### src/rtl/lspc_pkg.sv
// Shared LSPC definitions: IRQ bit positions, default IPL levels and the level type.
package lspc_pkg;

    typedef logic [2:0] lvl_t;

    localparam int unsigned IRQ_RST = 0;
    localparam int unsigned IRQ_TMR = 1;
    localparam int unsigned IRQ_VBL = 2;
    localparam int unsigned NUM_IRQ = 3;

    localparam lvl_t DEF_VBL_LEVEL   = 3'd1;
    localparam lvl_t DEF_TIMER_LEVEL = 3'd2;
    localparam lvl_t DEF_RESET_LEVEL = 3'd3;

    localparam logic [2:0] IPL_IDLE = 3'b111;

endpackage

### src/rtl/irq_source_latch.sv
// One interrupt source: rising-edge detect, pending and overrun flags, ack/set arbitration.
module irq_source_latch #(
    parameter bit RST_PEND = 1'b0
) (
    input  logic clk,
    input  logic rst,
    input  logic req,
    input  logic ack,
    output logic pend,
    output logic ovr
);

    logic req_q;
    logic pend_q, pend_d;
    logic ovr_q, ovr_d;
    logic rise;

    assign rise = req & ~req_q;

    // A new edge always wins over a same-cycle ack, so no event is ever dropped.
    always_comb begin
        pend_d = pend_q;
        ovr_d  = ovr_q;
        if (ack) begin
            pend_d = 1'b0;
            ovr_d  = 1'b0;
        end
        if (rise) begin
            if (pend_q && !ack) begin
                ovr_d = 1'b1;
            end
            pend_d = 1'b1;
        end
    end

    always_ff @(posedge clk) begin
        if (rst) begin
            req_q  <= 1'b0;
            pend_q <= RST_PEND;
            ovr_q  <= 1'b0;
        end else begin
            req_q  <= req;
            pend_q <= pend_d;
            ovr_q  <= ovr_d;
        end
    end

    assign pend = pend_q;
    assign ovr  = ovr_q;

endmodule

### src/rtl/lspc_irq_ctrl.sv
// LSPC interrupt controller: latches timer/vblank/reset requests and drives registered nIPL.
module lspc_irq_ctrl
    import lspc_pkg::*;
#(
    parameter lvl_t VBL_LEVEL   = DEF_VBL_LEVEL,
    parameter lvl_t TIMER_LEVEL = DEF_TIMER_LEVEL,
    parameter lvl_t RESET_LEVEL = DEF_RESET_LEVEL
) (
    input  logic       LSPC_6M,
    input  logic       RESETP,
    input  logic       TIMER_IRQ,
    input  logic       VBL_IRQ,
    input  logic       WR_IRQ_ACK,
    input  logic [2:0] M68K_DATA,
    output logic [2:0] nIPL,
    output logic [2:0] IRQ_PENDING,
    output logic [2:0] IRQ_OVERRUN
);

    logic [NUM_IRQ-1:0] ack;
    logic [NUM_IRQ-1:0] pend;
    logic [NUM_IRQ-1:0] ovr;
    lvl_t               lvl;
    logic [2:0]         nipl_q;

    assign ack = M68K_DATA & {NUM_IRQ{WR_IRQ_ACK}};

    // The reset IRQ has no request line; it is armed only by RESETP.
    irq_source_latch #(
        .RST_PEND (1'b1)
    ) u_rst_src (
        .clk  (LSPC_6M),
        .rst  (RESETP),
        .req  (1'b0),
        .ack  (ack[IRQ_RST]),
        .pend (pend[IRQ_RST]),
        .ovr  (ovr[IRQ_RST])
    );

    irq_source_latch #(
        .RST_PEND (1'b0)
    ) u_tmr_src (
        .clk  (LSPC_6M),
        .rst  (RESETP),
        .req  (TIMER_IRQ),
        .ack  (ack[IRQ_TMR]),
        .pend (pend[IRQ_TMR]),
        .ovr  (ovr[IRQ_TMR])
    );

    irq_source_latch #(
        .RST_PEND (1'b0)
    ) u_vbl_src (
        .clk  (LSPC_6M),
        .rst  (RESETP),
        .req  (VBL_IRQ),
        .ack  (ack[IRQ_VBL]),
        .pend (pend[IRQ_VBL]),
        .ovr  (ovr[IRQ_VBL])
    );

    // A source configured at level 0 keeps its pending bit but yields to lower priorities.
    always_comb begin
        lvl = 3'd0;
        if (pend[IRQ_RST] && (RESET_LEVEL != 3'd0)) begin
            lvl = RESET_LEVEL;
        end else if (pend[IRQ_TMR] && (TIMER_LEVEL != 3'd0)) begin
            lvl = TIMER_LEVEL;
        end else if (pend[IRQ_VBL] && (VBL_LEVEL != 3'd0)) begin
            lvl = VBL_LEVEL;
        end
    end

    always_ff @(posedge LSPC_6M) begin
        if (RESETP) begin
            nipl_q <= IPL_IDLE;
        end else begin
            nipl_q <= ~lvl;
        end
    end

    assign nIPL        = nipl_q;
    assign IRQ_PENDING = pend;
    assign IRQ_OVERRUN = ovr;

endmodule
### config.mk
export PLATFORM = ihp-sg13g2
export DESIGN_NAME = lspc_irq_ctrl
export DESIGN_NICKNAME = d
export VERILOG_FILES = /design/src/rtl/lspc_pkg.sv /design/src/rtl/irq_source_latch.sv /design/src/rtl/lspc_irq_ctrl.sv
export SDC_FILE = /design/constraint.sdc
export NUM_CORES = 1
export LEC_CHECK = 0
export BUFFER_PORTS_ARGS = -buffer_cell sg13g2_buf_2
export CAP_MARGIN = 20
export CORE_AREA = 20 20 83 86
export CTS_CLUSTER_SIZE = 7
export DETAILED_ROUTE_END_ITERATION = 12
export DIE_AREA = 0 0 103 106
export GPL_ROUTABILITY_DRIVEN = 1
export GPL_TIMING_DRIVEN = 0
export SYNTH_ARGS = -nofsm -noshare
export SYNTH_HDL_FRONTEND = slang
export SYNTH_HIERARCHICAL = 1
export SYNTH_SLANG_ARGS = --single-unit
### constraint.sdc
create_clock -name LSPC_6M -period 0.8 [get_ports LSPC_6M]
set_input_delay 0 -clock LSPC_6M [delete_from_list [all_inputs] [get_ports LSPC_6M]]
set_output_delay 0 -clock LSPC_6M [all_outputs]
set_load 0.01 [all_outputs]
==> results.cfg, run 1 <==
[power_and_ir_drop]
pwr-share-comb = 0.090
max-vdd-ir-drop_v = 0.00267
total_power_mw = 1.06
switchingPower_mw = 0.165
p_sw_frac = 0.156
clockPowerShare = 0.180
power_density_nw_per_um2 = 913
power_frac_seq = 0.730
p_leak_nw = 165
p_int_mw = 0.895

[synth]
synth_cell_type_count = 12
avgSynthCellArea_um2 = 18.0
syn_area_um2 = 864
ys_warn_count = 6
ys_seq_elements = 11
synthesis.instances = 48
ys_seq_area_frac = 0.624

[detailed_routing]
drc = 0
vias = 336
wl_metal2_um = 786
viasPerCell = 4.15
firstDrtPassIters = 3
wl_um = 1540
final_antenna_net_count = 0
routedWlPerCell_um = 19.0
wl_metal4_um = 0
routed-wl-metal3_um = 752
first_iter_violations = 31

[clock_tree]
cts_htree_levels = 1
cts_made_buffers = 3
cts_tree = built
cts_num_sinks = 11
path_clk_slew_ps = 60
clk_latency_ps = 160
clk_path_buf_depth = 2
cts_root_buf = buf_2

[run]
maxCapViolCount = 0

[global_route]
grt_pass1_wl_um = 2350
overflow = 0
grt_max_degree = 9
grt_pass1_vias = 360
antenna_found_initial = 0
grt_usage = 0.0210

[sta]
finalMaxSlewViolations = 0
fin_crit_ps = 728
tightestPinTransition_ps = 148
drv_fanout = 0
tns_ps = 0
hold_viol_final = 0
setup_viol = 0
fmaxAchievable_ghz = 1.37
clock_skew_ps = 4.22
fin_crit_sh = 0.910
relSlewSlack = 0.941
rsz0062_at_grt = no

[cells_and_area]
fin_area_um2 = 1160
instances_no_fill = 81
area_growth_pct = 34.5
drive_gt1_frac = 0.222
largest_reg_flops = 2
fillers = 267
nets = 90
num_antenna_cells = 0

[critical_path]
startpoint_type = input pin
cpPeakStageDelay_ps = 360
crit_family = buffers and inverters
ff2ff_path_depth = 2
cp.required_ps = 840
crit_buf_inv = 3
worstPathCellList = dlygate4sd3_1 > buf_2 > buf_1 > or2_1 > a21oi_1
cp.arrival_ps = 770
worst-path-stages = 5
critPathMaxFanout = 8
crit_slowest_cell = dlygate4sd3_1
worstSetupPathType = input pin to flop
cp-end-kind = flop

[place]
placed_area_um2 = 1080
placedCellCount = 74
globalplace.congestion = 0.498
port_buffers = 15

[run_status]
status = completed

[floorplan]
dieArea_um2 = 10900
start_util = 0.229
io_pins = 17
n_tap_cell = 0
rows = 16
coreArea_um2 = 3770
die_x_um = 103
die_y_um = 106

[hold_path]
min_path_cells = 4
holdCritPathClass = input pin to flop
area by class of cell:
cell class	count	area, µm²	area share
sequential	11	539	0.464
timing repair buffer	19	192	0.166
multi-input combinational	27	259	0.223
clock buffer	3	27.2	0.0234
tie	15	109	0.0937
clock inverter	1	5.44	0.00469
buffer	1	7.26	0.00625
inverter	4	21.8	0.0187
through the flow:
step / util / setup WS [ps] / hold WS [ps]
after floorplan: - / 296 / 52.7
after global placement: 0.284 / 288 / 169
after detailed placement: 0.286 / 271 / 141
after CTS: 0.308 / 63.9 / 84.9
after global routing: 0.308 / 29.5 / 88.5
final: 0.308 / 71.8 / 99.2
cell families (layout without fill, tap and decap cells):
| logic type | Yosys count | in the layout | share of synthesized area |
|---|---|---|---|
| compound gates | 7 | 7 | 0.0735 |
| buf+inv | 5 | 28 | 0.0336 |
| flops | 11 | 11 | 0.624 |
| other cells | 5 | 15 | 0.0420 |
| simple gates | 20 | 20 | 0.227 |
power by group through the flow:
stage	clock, mW	sequential, mW	combinational (mW)
global placement	0	0.786	0.0840
global route	0.219	0.774	0.107
floorplan	0	0.789	0.0415
detailed placement	0	0.787	0.0869
CTS	0.207	0.773	0.0963
finish	0.191	0.774	0.0953
cell usage in the layout, fill, tap and decap left out:
master	instances
inv_1	5
tielo	3
dfrbpq_1	11
or2_1	3
buf_1	2
a21oi_1	5
nand3b_1	4
buf_2	18
dlygate4sd3_1	3
nor2b_1	4
tiehi	12
o21ai_1	2
and2_1	3
nand2b_1	6
final timing paths:
check	end	slack [ps]	start
worst max-delay path	u_rst_src/ovr$_SDFF_PP0_	70	RESETP
worst min-delay path	u_tmr_src/ovr$_SDFF_PP0_	100	M68K_DATA[1]
worst max register to register	u_tmr_src/ovr$_SDFF_PP0_	260	u_tmr_src/pend$_SDFFE_PP0P_
worst min register to register	u_rst_src/ovr$_SDFF_PP0_	290	u_rst_src/ovr$_SDFF_PP0_
repair_timing:
item,in CTS,in global routing
setup buffers,0,0
gates resized for setup,0,0
endpoints found under the hold margin,3,0
hold buffers,3,0
setup endpoints to repair,0,0
synthesized netlist by cell type:
master	instances	area [µm²]
tiehi	4	29.0
inv_1	4	21.8
nand2b_1	6	54.4
o21ai_1	2	18.1
a21oi_1	5	45.4
tielo	1	7.26
and2_1	3	27.2
buf_1	1	7.26
dfrbpq_1	11	539
nor2b_1	4	36.3
nand3b_1	4	50.8
or2_1	3	27.2
metal layers:
metal / share of wire / vias up / global-route usage
Metal1: - / 206 / -
Metal5: 0 / - / 0
Metal3: 0.49 / 0 / 0.0408
Metal2: 0.51 / 130 / 0.0432
Metal4: 0 / 0 / 0
worst register-to-register path, stage delays in order (launching register included):
cell and delay [ps]:
dfrbpq_1 240, nand3b_1 110, a21oi_1 80
No activity file was read; power rests on OpenSTA's default activity.
==> run 2: changes to the inputs <==
--- a/config.mk
+++ b/config.mk
@@ -13,6 +13,7 @@
 export DIE_AREA = 0 0 103 106
 export GPL_ROUTABILITY_DRIVEN = 1
 export GPL_TIMING_DRIVEN = 0
+export SETUP_SLACK_MARGIN = 0.5
 export SYNTH_ARGS = -nofsm -noshare
 export SYNTH_HDL_FRONTEND = slang
 export SYNTH_HIERARCHICAL = 1
==> results.cfg, run 2 (synthesized netlist as in run 1, its figures left out) <==
[cells_and_area]
num_antenna_cells = 0
final_cell_mix = buf_2 (15), tiehi (12), dfrbpq_1 (7), nand2b_1 (6)
regArea_um2 = 546
finish.utilization = 0.312
final_common_cell = buf_2
largest_reg_flops = 2
multi_input_area_um2 = 265
drive_gt1_frac = 0.304
instances_no_fill = 79
fin_area_um2 = 1180
fillers = 264
area_growth_pct = 36.3
nets = 88

[run_status]
violations = negative hold slack
status = complete, but fails checks

[detailed_routing]
routedWlPerCell_um = 19.1
first_iter_violations = 18
drc = 0
viasPerCell = 4.18
vias = 330
final_antenna_net_count = 0
wl_um = 1510
firstDrtPassIters = 2

[critical_path]
r2r_slack_ps = 290
endpoint = u_tmr_src/ovr$_SDFF_PP0_
cp.arrival_ps = 550
crit_family = flip-flops
startpoint_type = flop
ff2ff_path_depth = 2
cp-end-kind = flop
worstPathCellList = nand3b_1 > a21oi_1
cpPeakStageDelay_ps = 230
critPathMaxFanout = 5
cp-startpoint = u_tmr_src/pend$_SDFFE_PP0P_
crit_slowest_cell = dfrbpq_2
worstSetupPathType = flop to flop
crit_buf_inv = 0
worst-path-stages = 2
r2r_end = u_tmr_src/ovr$_SDFF_PP0_
cp.required_ps = 840
r2r_start = u_tmr_src/pend$_SDFFE_PP0P_

[place]
hpwl_um = 1280
placedCellCount = 74
placed_area_um2 = 1090
port_buffers = 15
globalplace.congestion = 0.493
place_ws_ps = 277

[global_route]
overflow = 0
grt_pass1_vias = 366
grt_max_degree = 9
grt_pass1_wl_um = 2350
grt_usage = 0.0215
antenna_found_initial = 0

[sta]
hold_viol_final = 3
fin_crit_sh = 0.643
drv_fanout = 0
relSlewSlack = 0.940
rsz0062_at_grt = yes
fmaxAchievable_ghz = 1.94
fin_ws_ps = 285
fin_crit_ps = 515
clock_skew_ps = 6.53
tightestPinTransition_ps = 150
holdWs_ps = -40.4
finalMaxSlewViolations = 0
setup_viol = 0
tns_ps = 0

[clock_tree]
cts_num_sinks = 11
cts_made_buffers = 3
clk_path_buf_depth = 2
cts_tree = built
path_clk_slew_ps = 70
clk_latency_ps = 160
cts_htree_levels = 1
cts_root_buf = buf_2

[run]
maxCapViolCount = 0

[floorplan]
coreArea_um2 = 3770
start_util = 0.229
rows = 16
die_x_um = 103
n_tap_cell = 0
dieArea_um2 = 10900
die_y_um = 106
io_pins = 17

[power_and_ir_drop]
p_int_mw = 0.905
p_sw_frac = 0.155
total_power_mw = 1.07
pwr-share-comb = 0.095
switchingPower_mw = 0.166
p_leak_nw = 166
clockPowerShare = 0.177
power_density_nw_per_um2 = 910
max-vdd-ir-drop_v = 0.00498
power_frac_seq = 0.729

[hold_path]
holdCritPathClass = input pin to flop
[run 2: cell types whose count changed in the layout (fill, tap and decap cells not counted), sizes merged]
cell / before / now
dlygate4sd3: 3 / 0
buf: 20 / 21
[run 2: final cells by class]
type,count,area share
Buffer,1,0.00616
Clock buffer,3,0.0231
Sequential cell,11,0.464
Clock inverter,1,0.00462
Multi-Input combinational cell,27,0.225
Inverter,4,0.0200
Tie cell,15,0.0924
Timing Repair Buffer,17,0.165
[run 2: power groups by stage]
stage               Combinational (mW)  Clock, mW  Sequential (mW)
finish                           0.101      0.189            0.780
detailed placement              0.0872          0            0.792
floorplan                       0.0417          0            0.794
global placement                0.0843          0            0.791
global route                     0.113      0.223            0.781
CTS                             0.0972      0.200            0.779
[run 2: worst min path at each step]
stage | depth (start not counted) | slack, ps | from | endpoint
2_1_floorplan | 1 | 50 | RESETP | u_tmr_src/pend$_SDFFE_PP0P_
3_3_place_gp | 2 | 170 | VBL_IRQ | u_vbl_src/req_q$_SDFF_PP0_
3_5_place_dp | 2 | 140 | RESETP | u_tmr_src/pend$_SDFFE_PP0P_
4_1_cts | 2 | -50 | RESETP | u_tmr_src/pend$_SDFFE_PP0P_
5_1_grt | 2 | -60 | RESETP | u_tmr_src/pend$_SDFFE_PP0P_
6_report | 2 | -40 | RESETP | u_tmr_src/pend$_SDFFE_PP0P_
[run 2: what timing repair did]
item / 4_1_cts / 5_1_grt
setup endpoints to repair: 16 / 16
pin swaps: 1 / 2
gates resized for setup: 3 / 1
setup buffers: 1 / 0
endpoints found under the hold margin: 3 / 3
gates cloned: 0 / 0
[run 2: metal layers]
| metal | vias up | GRT usage | wire length, µm |
|---|---|---|---|
| Metal1 | 203 | - | - |
| Metal2 | 127 | 0.0455 | 741 |
| Metal3 | 0 | 0.0408 | 770 |
| Metal4 | 0 | 0 | 0 |
| Metal5 | - | 0 | 0 |
